--- config.mk ---
export PLATFORM = asap7
export DESIGN_NAME = board_init
export DESIGN_NICKNAME = d
export VERILOG_FILES = /design/src/rtl/board_init.sv
export SDC_FILE = /design/constraint.sdc
export NUM_CORES = 1
export LEC_CHECK = 0
export BUFFER_PORTS_ARGS = -buffer_cell BUFx3_ASAP7_75t_R
export CAP_MARGIN = 20
export CORE_MARGIN = 2.5
export CORE_UTILIZATION = 43
export CORNER = BC
export CTS_BUF_LIST = BUFx16f_ASAP7_75t_R
export DETAILED_ROUTE_END_ITERATION = 7
export PLACE_DENSITY = 0.7
export SLEW_MARGIN = 10
export SYNTH_ARGS = -nofsm -noshare
export SYNTH_HDL_FRONTEND = slang
export SYNTH_SLANG_ARGS = --single-unit
--- constraint.sdc ---
# times in ps, capacitances in fF
create_clock -name clk -period 410 [get_ports clk]
set_input_delay 20.5 -clock clk [delete_from_list [all_inputs] [get_ports clk]]
set_output_delay 20.5 -clock clk [all_outputs]
set_load 10 [all_outputs]
--- src/rtl/board_init.sv ---
// Board initialiser: clears an N x N board, then drops INIT_TILES tiles on empty cells chosen by a free-running LFSR.
// Optional BOARD_INIT_FOUR_TILE_EN: a placed tile becomes value 2 when LFSR[15:12]==0, otherwise it is value 1.
module board_init #(
    parameter int N          = 4,
    parameter int CELL_W     = 4,
    parameter int INIT_TILES = 2
) (
    input  logic                              clk,
    input  logic                              reset_input,
    input  logic                              start,
    input  logic                              seed_load,
    input  logic [15:0]                       seed,
    output logic                              busy,
    output logic                              done,
    output logic [N*N*CELL_W-1:0]             board_out,
    output logic [$clog2(N*N+1)-1:0]          tiles_placed
);

    localparam int CELLS = N * N;
    localparam int IDXW  = $clog2(CELLS);
    localparam int TPW   = $clog2(CELLS + 1);
    localparam logic [TPW-1:0]  TILES_TGT = TPW'(INIT_TILES);
    localparam logic [15:0]     LFSR_INIT = 16'hACE1;

    typedef enum logic [1:0] {IDLE, CLEAR, PICK, DONE} state_t;

    state_t             state;
    logic [15:0]        lfsr;
    logic [15:0]        lfsr_next;
    logic [IDXW-1:0]    idx;
    logic [CELL_W-1:0]  cand;
    logic [CELL_W-1:0]  tile_val;
    logic [TPW-1:0]     tiles_inc;

    // Taps for x^16+x^14+x^13+x^11+1
    assign lfsr_next = {lfsr[14:0], lfsr[15] ^ lfsr[13] ^ lfsr[12] ^ lfsr[10]};
    assign idx       = lfsr[IDXW-1:0];
    assign cand      = board_out[int'(idx)*CELL_W +: CELL_W];
    assign tiles_inc = tiles_placed + TPW'(1);

    always_comb begin
        tile_val = CELL_W'(1);
`ifdef BOARD_INIT_FOUR_TILE_EN
        if (lfsr[15:12] == 4'h0)
            tile_val = CELL_W'(2);
`endif
    end

    always_ff @(posedge clk or posedge reset_input) begin
        if (reset_input) begin
            state        <= IDLE;
            lfsr         <= LFSR_INIT;
            board_out    <= '0;
            tiles_placed <= '0;
            busy         <= 1'b0;
            done         <= 1'b0;
        end else begin
            lfsr <= lfsr_next;
            case (state)
                IDLE: begin
                    if (seed_load)
                        lfsr <= (seed == 16'h0000) ? LFSR_INIT : seed;
                    if (start) begin
                        state <= CLEAR;
                        busy  <= 1'b1;
                    end
                end
                CLEAR: begin
                    board_out    <= '0;
                    tiles_placed <= '0;
                    state        <= PICK;
                end
                PICK: begin
                    // Occupied candidate: no write, the next LFSR value is tried next cycle
                    if (cand == '0) begin
                        board_out[int'(idx)*CELL_W +: CELL_W] <= tile_val;
                        tiles_placed <= tiles_inc;
                        if (tiles_inc == TILES_TGT) begin
                            state <= DONE;
                            busy  <= 1'b0;
                            done  <= 1'b1;
                        end
                    end
                end
                DONE: begin
                    done  <= 1'b0;
                    state <= IDLE;
                end
                default: state <= IDLE;
            endcase
        end
    end

endmodule

==> results of run 1 <==
## power breakdown
| group | internal, W | total [W] | leakage (nW) | switching [W] |
|---|---|---|---|---|
| logic | 0.000237 | 0.000579 | 12.4 | 0.000341 |
| clock network | 0.000113 | 0.000175 | 1.73 | 0.0000615 |
| registers | 0.000238 | 0.000304 | 4.59 | 0.0000661 |
| total | 0.000589 | 0.00106 | 18.7 | 0.000469 |
## flip-flops by register name (all words and copies together), names as in the netlist
register,flops
tiles_placed,5
board_out,16
lfsr,16
busy,1
done,1
state,2
## final cells by class
class | instances | area share (%)
clock buffer | 5 | 3.90
clock inverter | 3 | 0.426
inverter | 38 | 4.08
multi-input combinational | 120 | 30.6
sequential | 41 | 37.8
tap | 64 | 4.54
tie | 89 | 9.47
timing repair buffer | 43 | 9.15
## Yosys cell counts, types with 2 or more instances
cell type / number / area, um^2
AND2x2_ASAP7_75t_R: 16 / 1.40
AND3x1_ASAP7_75t_R: 8 / 0.700
AND4x1_ASAP7_75t_R: 8 / 0.816
AO21x1_ASAP7_75t_R: 17 / 1.49
AO221x1_ASAP7_75t_R: 2 / 0.292
AO32x1_ASAP7_75t_R: 15 / 1.75
AOI211x1_ASAP7_75t_R: 2 / 0.350
BUFx2_ASAP7_75t_R: 55 / 4.01
BUFx6f_ASAP7_75t_R: 4 / 0.583
DFFASRHQNx1_ASAP7_75t_R: 41 / 15.5
INVx1_ASAP7_75t_R: 37 / 1.62
NAND2x1_ASAP7_75t_R: 8 / 0.700
NOR2x1_ASAP7_75t_R: 10 / 0.875
OA211x2_ASAP7_75t_R: 3 / 0.350
OA21x2_ASAP7_75t_R: 8 / 0.816
OA22x2_ASAP7_75t_R: 8 / 1.17
OR3x1_ASAP7_75t_R: 2 / 0.175
OR4x1_ASAP7_75t_R: 3 / 0.306
OR5x1_ASAP7_75t_R: 2 / 0.233
XNOR2x2_ASAP7_75t_R: 2 / 0.321
## metrics by stage
stage / util [%] / power, W / worst slack, ps / cells
after floorplan: - / 0.000841 / 195 / 349
after detailed placement: 50.8 / 0.000885 / 147 / 395
after CTS: 53.1 / 0.00106 / 146 / 403
after global routing: 53.1 / 0.00109 / 134 / 403
after global placement: 50.8 / 0.000881 / 153 / 395
final: 53.1 / 0.00106 / 142 / 403
## worst register-to-register path: stages, from the launching register on
cell	delay, ps
DFFASRHQNx1_ASAP7_75t_R	80
NOR2x1_ASAP7_75t_R	26
AND3x1_ASAP7_75t_R	18
OR4x1_ASAP7_75t_R	26
OA33x2_ASAP7_75t_R	47
NAND2x1_ASAP7_75t_R	32
AO221x1_ASAP7_75t_R	25
## per-layer routing
metal  part of all wire, %  vias to the layer above  global-route usage, %
M1                       -                      894                      -
M2                      32                     1305                   8.91
M3                      45                      187                   9.36
M4                      13                       69                   3.14
M5                     9.9                        0                   2.67
M6                       0                        0                      0
M7                       0                        -                      0
## worst max path at each step
stage | from | depth (start not counted) | slack [ps] | endpoint
final | lfsr[1] | 6 | 142 | tiles_placed[3]
after global routing | lfsr[1] | 6 | 134 | tiles_placed[3]
after CTS | lfsr[1] | 6 | 146 | tiles_placed[3]
after detailed placement | lfsr[1] | 6 | 147 | tiles_placed[3]
after global placement | lfsr[1] | 6 | 153 | tiles_placed[3]
after floorplan | board_out[44] | 7 | 195 | busy
## cell families (layout without fill, tap and decap cells)
family                 after synthesis  count (layout)
buffers and inverters               99              89
AND/OR/NAND/NOR                     59              59
other                                2              89
AO/OA/AOI/OAI                       58              58
XOR/XNOR                             3               3
flip-flops                          41              41
==> metrics.log, run 1 <==
[metrics] worst slack on hold paths: 1.34 ps
[metrics] Pwr per Cell Area: 25700 mW/mm^2
[metrics] average vias per placed instance: 6.09
[metrics] Hold Crit Start: seed[12]
[metrics] leakage power of the design: 18.7 nW
[metrics] die area: 196 um^2
[metrics] most common cell after layout, fill and taps aside: TIELOx1_ASAP7_75t_R
[metrics] Hold Fails Final Rpt: 0
[metrics] routed length on M3: 358 um
[metrics] Post-CTS Setup Inserts: 0
[metrics] post-synth design cell area: 34.9 um^2
[metrics] post-CTS clock slew at the launch and capture registers of the worst setup and hold paths: 9 ps
[metrics] via count of the first global-routing pass: 2317
[metrics] area after detailed placement: 39.3 um^2
[metrics] CTS sink cnt: 41
[metrics] post-synthesis async set-or-reset flop share: 100%
[metrics] DR vias: 2455
[metrics] Critical path buffers and inverters: 0
[metrics] register area share after synthesis: 44.6%
[metrics] number of filler instances in the final layout: 452
[metrics] routability congestion estimate from global placement: 0.557
[metrics] Hold Crit Depth: 2
[metrics] fin crit share: 65.5%
[metrics] Fin Clk Skew: 2.33 ps
[metrics] max capacitance violation total: 0
[metrics] pin count of the biggest net entering global routing: 26
[metrics] path depth of the worst reg2reg path: 6
[metrics] global-route wire length before repair: 1230 um
[metrics] critical register-to-register path startpoint: lfsr[1]
[metrics] number of top-level design ports: 91
[metrics] critical path's top delay family: simple AND/OR/NAND/NOR gates
[metrics] HPWL reported at the end of detailed placement: 659 um
[metrics] dominant combinational cell family by area after synthesis: buffers and inverters
[metrics] Initial Utilization: 45.0%
[metrics] buffers from clock root to sink, at most: 2
[metrics] parity-gate share of the synthesized area counting xor and xnor cells: 1.38%
[metrics] Remaining Overflow, GRT: 0
[metrics] hold endpoint: lfsr[12]
[metrics] wirelength, routed: 798 um
[metrics] count of TritonRoute iterations in the first routing pass: 4
[metrics] Reg-to-Reg End: tiles_placed[3]
[metrics] overall die width: 14.0 um
[metrics] Core Rows: 32
[metrics] Final Net Count: 358
[metrics] classification of the worst-slack hold path: in -> reg
[metrics] Total Neg Setup Slack: 0 ps
[metrics] H-tree depth reported by CTS: 2
[metrics] count of antenna diodes in the layout: 0
[metrics] DRC violations left: 0
[metrics] WL/cell: 1.98 um
[metrics] shortest clock period the worst path allows after layout: 268 ps
[metrics] hold bufs inserted after CTS: 0
[metrics] most used cells in the layout excluding fill and tap cells: TIELOx1_ASAP7_75t_R, BUFx3_ASAP7_75t_R, DFFASRHQNx1_ASAP7_75t_R, TIEHIx1_ASAP7_75t_R, INVx1_ASAP7_75t_R
[metrics] overall routing resource usage: 4.88%
[metrics] slew at the pin with the worst max-slew slack: 152 ps
[metrics] biggest cell delay along the critical path: 80 ps
[metrics] TritonCTS clock tree: done
[metrics] routed length on M4: 107 um
[metrics] startpoint type of the worst setup path: flip-flop
[metrics] number of I/O port buffers: 42
[metrics] #FFs+latches synth: 41
[metrics] maximum ir drop on the vdd rail: 4850 uV
[metrics] Max Fanout on Critical Path: 16
[metrics] synth-to-layout area growth: 17.9%
[metrics] Starting DRT DRC Count: 105
[metrics] worst path arrival time: 286 ps
[metrics] critical path required time: 427 ps
[metrics] headroom to the max-slew limit: 52.5%
[metrics] post-synthesis compound-gate area fraction: 18.9%
[metrics] M2 Wirelength: 253 um
[metrics] basic-gate share of the synthesized area counting and, or, nand and nor cells: 15.8%
[metrics] Critical Setup Path Class: reg -> reg
[metrics] # setup viols final: 0
[metrics] post-cts gate resize count: 0
[metrics] area of the core region: 77.4 um^2
[metrics] insertion delay to the later sink of the worst-skew pair: 32 ps
[metrics] count of pins over their slew limit: 0
[metrics] f_max: 3730 MHz
[metrics] CP Capture Type: flip-flop
[metrics] share of post-route cells with drive strength above 1: 27.1%
[metrics] final standard cell area without fillers: 41.1 um^2
[metrics] warnings from Yosys: 1
[metrics] most instantiated flip-flop cell in the synthesis netlist: DFFASRHQNx1_ASAP7_75t_R
[metrics] clock root buffer: BUFx16f_ASAP7_75t_R
[metrics] Post-Syn Area per Cell: 0.133 um^2
[metrics] cell count after synthesis: 262
[metrics] area share of fa/ha/maj cells after synthesis: 0%
[metrics] outcome: completed
[metrics] number of library cell types mapped by synthesis: 31
[metrics] setup slack of the most critical reg-to-reg path: 142 ps
[metrics] slowest cell on the critical path: DFFASRHQNx1_ASAP7_75t_R
[metrics] area taken by multi-input logic gates: 12.6 um^2
[metrics] cell-by-cell listing of the critical path: NOR2x1 -> AND3x1 -> OR4x1 -> OA33x2 -> NAND2x1 -> AO221x1
[metrics] total area of sequential cells: 15.5 um^2
[metrics] Die Y-Extent: 14.0 um
[metrics] antenna-violating nets left: 0
[metrics] TritonCTS Buffers: 5
[metrics] RSZ-0062 raised after global routing: false
(Power assumes the default switching activity.)
==> inputs of run 2 (changes only) <==
==> constraint.sdc (replaced) <==
# times in ps, capacitances in fF
create_clock -name clk -period 260 [get_ports clk]
set_input_delay 13 -clock clk [delete_from_list [all_inputs] [get_ports clk]]
set_output_delay 13 -clock clk [all_outputs]
set_load 10 [all_outputs]
==> run 2 against run 1 <==
Effect of this change:
- sequential cell count did not move
- fmax rose by 10%
- core utilization rose by 2.2 points
- global-route usage rose by 0.15 points
- combinational power rose by 65%
- die area did not move
- register-to-register slack got worse by 130 ps
- sequential power rose by 51%
- critical path type unchanged
- critical endpoint unchanged
==> metrics.log, run 2 (synthesized netlist as in run 1, its figures left out) <==
[metrics] count of pins over their slew limit: 0
[metrics] critical path required time: 277 ps
[metrics] average vias per placed instance: 5.95
[metrics] cell-by-cell listing of the critical path: BUFx3 -> NOR2x1 -> AND3x1 -> OR4x1 -> OA33x2 -> NAND2x1 -> AO221x1
[metrics] Critical Setup Path Class: reg -> reg
[metrics] DR vias: 2529
[metrics] slowest cell on the critical path: OA33x2_ASAP7_75t_R
[metrics] area after detailed placement: 39.8 um^2
[metrics] Post-CTS Setup Inserts: 0
[metrics] Die Y-Extent: 14.0 um
[metrics] total area of sequential cells: 15.5 um^2
[metrics] WL/cell: 1.93 um
[metrics] leakage power of the design: 19.9 nW
[metrics] TritonCTS clock tree: done
[metrics] worst slack on hold paths: 1.15 ps
[metrics] Pwr per Cell Area: 39400 mW/mm^2
[metrics] area of the core region: 77.4 um^2
[metrics] Initial Utilization: 45.0%
[metrics] slew at the pin with the worst max-slew slack: 66.9 ps
[metrics] Hold Fails Final Rpt: 0
[metrics] Cells after DPL: 400
[metrics] Max Fanout on Critical Path: 16
[metrics] Total Neg Setup Slack: 0 ps
[metrics] headroom to the max-slew limit: 79.1%
[metrics] CP Capture Type: flip-flop
[metrics] biggest cell delay along the critical path: 46 ps
[metrics] via count of the first global-routing pass: 2359
[metrics] Core Rows: 32
[metrics] HPWL reported at the end of detailed placement: 668 um
[metrics] wirelength, routed: 819 um
[metrics] outcome: completed
[metrics] critical path's top delay family: simple AND/OR/NAND/NOR gates
[metrics] CTS sink cnt: 41
[metrics] shortest clock period the worst path allows after layout: 244 ps
[metrics] Fin Clk Skew: 2.86 ps
[metrics] count of antenna diodes in the layout: 0
[metrics] RSZ-0062 raised after global routing: false
[metrics] overall routing resource usage: 5.03%
[metrics] Remaining Overflow, GRT: 0
[metrics] pin count of the biggest net entering global routing: 42
[metrics] global-route wire length before repair: 1260 um
[metrics] insertion delay to the later sink of the worst-skew pair: 33 ps
[metrics] number of I/O port buffers: 42
[metrics] hold bufs inserted after CTS: 17
[metrics] buffers from clock root to sink, at most: 2
[metrics] share of post-route cells with drive strength above 1: 31.3%
[metrics] post-cts gate resize count: 0
[metrics] most common cell after layout, fill and taps aside: TIELOx1_ASAP7_75t_R
[metrics] overall die width: 14.0 um
[metrics] fin crit share: 93.7%
[metrics] Largest regs: board_out (16), lfsr (16), tiles_placed (5)
[metrics] Starting DRT DRC Count: 86
[metrics] # setup viols final: 0
[metrics] final cell count without fillers: 425
[metrics] startpoint type of the worst setup path: flip-flop
[metrics] final standard cell area without fillers: 42.8 um^2
[metrics] synth-to-layout area growth: 22.8%
[metrics] max capacitance violation total: 0
[metrics] routability congestion estimate from global placement: 0.568
[metrics] antenna-violating nets left: 0
[metrics] Final Net Count: 380
[metrics] classification of the worst-slack hold path: in -> async
[metrics] most used cells in the layout excluding fill and tap cells: TIELOx1_ASAP7_75t_R, BUFx3_ASAP7_75t_R, DFFASRHQNx1_ASAP7_75t_R, TIEHIx1_ASAP7_75t_R, INVx1_ASAP7_75t_R
[metrics] area taken by multi-input logic gates: 12.6 um^2
[metrics] H-tree depth reported by CTS: 2
[metrics] number of top-level design ports: 91
[metrics] Critical path buffers and inverters: 1
[metrics] number of filler instances in the final layout: 450
[metrics] clock root buffer: BUFx16f_ASAP7_75t_R
[metrics] die area: 196 um^2
[metrics] DRC violations left: 0
[metrics] f_max: 4100 MHz
[metrics] worst path arrival time: 261 ps
[metrics] TritonCTS Buffers: 5
[metrics] post-CTS clock slew at the launch and capture registers of the worst setup and hold paths: 8 ps
[metrics] count of TritonRoute iterations in the first routing pass: 4
[metrics] maximum ir drop on the vdd rail: 8270 uV
run 2: cell type report:
| type | count | area share (%) |
|---|---|---|
| sequential | 41 | 36.3 |
| inverter | 38 | 3.92 |
| tap | 64 | 4.36 |
| clock buffer | 5 | 3.75 |
| tie | 89 | 9.09 |
| multi-input combinational | 120 | 29.4 |
| clock inverter | 3 | 0.375 |
| timing repair buffer | 65 | 12.8 |
run 2: final timing paths:
kind	start	endpoint	slack, ps	cells after the start
setup / recovery	lfsr[1]	tiles_placed[3]	16	7
max in group asynchronous	reset_input	lfsr[5]	222	3
hold / removal	reset_input	tiles_placed[1]	1	3
min in group clk	seed[9]	lfsr[9]	5	3
hold reg to reg	busy	busy	42	1
setup reg to reg	lfsr[1]	tiles_placed[3]	16	7
run 2: per-stage QoR:
stage	util [%]	setup slack, ps	total power, W
2_1_floorplan	-	44.8	0.00133
3_3_place_gp	51.4	25.6	0.00140
3_5_place_dp	51.4	22.5	0.00141
6_report	55.3	16.3	0.00169
5_1_grt	55.3	10.9	0.00174
4_1_cts	55.3	20.5	0.00169
run 2: routing by layer:
layer / global-route usage [%] / wire length [um]
M2: 9.10 / 255
M3: 10.0 / 390
M4: 3.00 / 100
M5: 2.61 / 73
M6: 0 / 0
M7: 0 / 0
run 2: where the power goes:
part / total, W / internal, W / switching (W)
Clock: 0.000275 / 0.000178 / 0.0000966
Combinational: 0.000953 / 0.000388 / 0.000565
Sequential: 0.000458 / 0.000376 / 0.0000826
Total: 0.00169 / 0.000942 / 0.000744
run 2: worst register-to-register path, stage delays in order (launching register included):
cell	delay, ps
DFFASRHQNx1_ASAP7_75t_R	38
BUFx3_ASAP7_75t_R	25
NOR2x1_ASAP7_75t_R	20
AND3x1_ASAP7_75t_R	17
OR4x1_ASAP7_75t_R	26
OA33x2_ASAP7_75t_R	46
NAND2x1_ASAP7_75t_R	32
AO221x1_ASAP7_75t_R	25
==> inputs of run 3 (changes only) <==
==> constraint.sdc (replaced) <==
# times in ps, capacitances in fF
create_clock -name clk -period 250 [get_ports clk]
set_input_delay 12.5 -clock clk [delete_from_list [all_inputs] [get_ports clk]]
set_output_delay 12.5 -clock clk [all_outputs]
set_load 10 [all_outputs]
==> run 3 against run 2 <==
Effect of this change:
- clock skew fell by 0.44 ps
- power increased by 5.2%
- combinational power rose by 7%
- non-clock buffer count grew 6
- first-iteration DRC count up 41%
- cell area increased by 1.1%
- setup slack lost 4.5 ps
- clock power rose by 2%
- critical path type unchanged
- largest power group unchanged
- highest routed layer unchanged
==> metrics.log, run 3 (synthesized netlist as in run 1, its figures left out) <==
[metrics] area of the core region: 77.4 um^2
[metrics] count of antenna diodes in the layout: 0
[metrics] Fin Clk Skew: 2.43 ps
[metrics] power share of the combinational group: 57.5%
[metrics] Largest regs: board_out (16), lfsr (16), tiles_placed (5)
[metrics] WL/cell: 1.93 um
[metrics] crit path launch: lfsr[0]
[metrics] via count of the first global-routing pass: 2428
[metrics] synth-to-layout area growth: 24.1%
[metrics] Seq pwr share: 26.7%
[metrics] routability congestion estimate from global placement: 0.562
[metrics] number of top-level design ports: 91
[metrics] classification of the worst-slack hold path: in -> reg
[metrics] count of TritonRoute iterations in the first routing pass: 4
[metrics] buffers from clock root to sink, at most: 2
[metrics] Reg-to-Reg End: tiles_placed[3]
[metrics] internal power consumption: 0.000997 W
[metrics] Setup crit end: tiles_placed[3]
[metrics] fin crit share: 95.3%
[metrics] global-route wire length before repair: 1280 um
[metrics] number of filler instances in the final layout: 457
[metrics] switching power: 0.000776 W
[metrics] post-CTS clock slew at the launch and capture registers of the worst setup and hold paths: 9 ps
[metrics] CTS sink cnt: 41
[metrics] Die Y-Extent: 14.0 um
[metrics] Pwr per Cell Area: 41000 mW/mm^2
[metrics] minimum setup slack after placement: 11.1 ps
[metrics] M2 Wirelength: 269 um
[metrics] maximum ir drop on the vdd rail: 8750 uV
[metrics] f_max: 4200 MHz
[metrics] area after detailed placement: 40.0 um^2
[metrics] critical register-to-register path startpoint: lfsr[0]
[metrics] most used cells in the layout excluding fill and tap cells: BUFx3_ASAP7_75t_R, TIELOx1_ASAP7_75t_R, DFFASRHQNx1_ASAP7_75t_R, TIEHIx1_ASAP7_75t_R, INVx1_ASAP7_75t_R
[metrics] worst path arrival time: 256 ps
[metrics] CP Capture Type: flip-flop
[metrics] number of I/O port buffers: 42
[metrics] switching share of total power: 43.8%
[metrics] antenna-violating nets left: 0
[metrics] path depth of the worst reg2reg path: 6
[metrics] most common cell after layout, fill and taps aside: BUFx3_ASAP7_75t_R
[metrics] RSZ-0062 raised after global routing: false
[metrics] average vias per placed instance: 5.87
[metrics] count of pins over their slew limit: 0
[metrics] share of post-route cells with drive strength above 1: 32.2%
[metrics] Final Net Count: 386
[metrics] H-tree depth reported by CTS: 2
[metrics] routed length on M3: 391 um
[metrics] clock root buffer: BUFx16f_ASAP7_75t_R
[metrics] pin count of the biggest net entering global routing: 21
[metrics] cell-by-cell listing of the critical path: INVx1 -> AND4x1 -> OR4x1 -> OA33x2 -> NAND2x1 -> AO221x1
[metrics] worst-case setup margin in the final layout: 11.8 ps
[metrics] DR vias: 2523
[metrics] # setup viols final: 0
[metrics] Initial Utilization: 45.0%
[metrics] Critical Setup Path Class: reg -> reg
[metrics] die area: 196 um^2
[metrics] TritonCTS clock tree: done
[metrics] Core Rows: 32
[metrics] outcome: completed
[metrics] final standard cell area without fillers: 43.3 um^2
[metrics] max capacitance violation total: 0
[metrics] leakage power of the design: 20.2 nW
[metrics] clock network power share: 15.8%
[metrics] post-cts gate resize count: 0
[metrics] shortest clock period the worst path allows after layout: 238 ps
[metrics] Starting DRT DRC Count: 121
[metrics] Critical path buffers and inverters: 1
[metrics] Remaining Overflow, GRT: 0
[metrics] slowest cell on the critical path: DFFASRHQNx1_ASAP7_75t_R
[metrics] Total Neg Setup Slack: 0 ps
[metrics] number of cells on the critical path: 6
[metrics] HPWL reported at the end of detailed placement: 680 um
[metrics] routed length on M4: 94 um
[metrics] headroom to the max-slew limit: 75.2%
[metrics] startpoint type of the worst setup path: flip-flop
[metrics] DRC violations left: 0
[metrics] slew at the pin with the worst max-slew slack: 79.4 ps
[metrics] setup slack of the most critical reg-to-reg path: 12 ps
[metrics] overall die width: 14.0 um
[metrics] wirelength, routed: 831 um
[metrics] Max Fanout on Critical Path: 16
[metrics] biggest cell delay along the critical path: 57 ps
[metrics] critical path's top delay family: compound AO/OA/AOI/OAI gates
[metrics] overall routing resource usage: 5.05%
[metrics] critical path required time: 267 ps
[metrics] Hold Fails Final Rpt: 0
[metrics] insertion delay to the later sink of the worst-skew pair: 32 ps
[metrics] TritonCTS Buffers: 5
[run 3: power groups by stage]
stage               Sequential [W]  Combinational [W]  Clock [W]
finish                    0.000473            0.00102   0.000281
detailed placement        0.000477           0.000999          0
CTS                       0.000475            0.00101   0.000283
floorplan                 0.000450           0.000929          0
global route              0.000479            0.00106   0.000291
global placement          0.000477           0.000993          0
[run 3: repair_timing]
action	in CTS	in global routing
hold endpoints to repair	20	0
setup buffers	0	3
hold buffers	18	0
endpoints found under the setup margin	0	1
[run 3: layer usage]
layer	track usage [%]	part of all wire (%)	vias to the layer above
M7	0	0	-
M6	0	0	0
M5	2.54	9.0	0
M4	3.02	11	64
M3	9.89	47	170
M2	9.36	32	1340
M1	-	-	949
[run 3: metrics by stage]
step / std cells / utilization [%] / power (W) / hold slack, ps
after global placement: 402 / 51.6 / 0.00147 / 27.3
after CTS: 427 / 55.5 / 0.00176 / 5.15
after floorplan: 349 / - / 0.00138 / 15.4
final: 430 / 55.9 / 0.00177 / 5.41
after global routing: 430 / 55.9 / 0.00183 / 5.30
after detailed placement: 402 / 51.6 / 0.00148 / 27.5
[run 3: tightest hold or removal path, cell delays in order]
cell and delay [ps]:
BUFx2_ASAP7_75t_R 10, BUFx3_ASAP7_75t_R 12, AO21x1_ASAP7_75t_R 14
[run 3: worst min path at each step]
stage            start  endpoint  slack, ps  cells past startpoint
4_1_cts        seed[9]   lfsr[9]          5                      3
6_report       seed[9]   lfsr[9]          5                      3
2_1_floorplan  seed[2]   lfsr[2]         15                      1
5_1_grt        seed[4]   lfsr[4]          5                      3
3_5_place_dp   seed[9]   lfsr[9]         27                      2
3_3_place_gp   seed[9]   lfsr[9]         27                      2
[run 3: area by class of cell]
cell class,instances,area (um^2),area share (%)
sequential,41,15.5,35.9
multi-input combinational,120,12.6,29.1
timing repair buffer,71,6.01,13.9
tie,89,3.89,9.00
tap,64,1.87,4.31
inverter,38,1.68,3.87
clock buffer,5,1.60,3.71
clock inverter,2,0.102,0.236
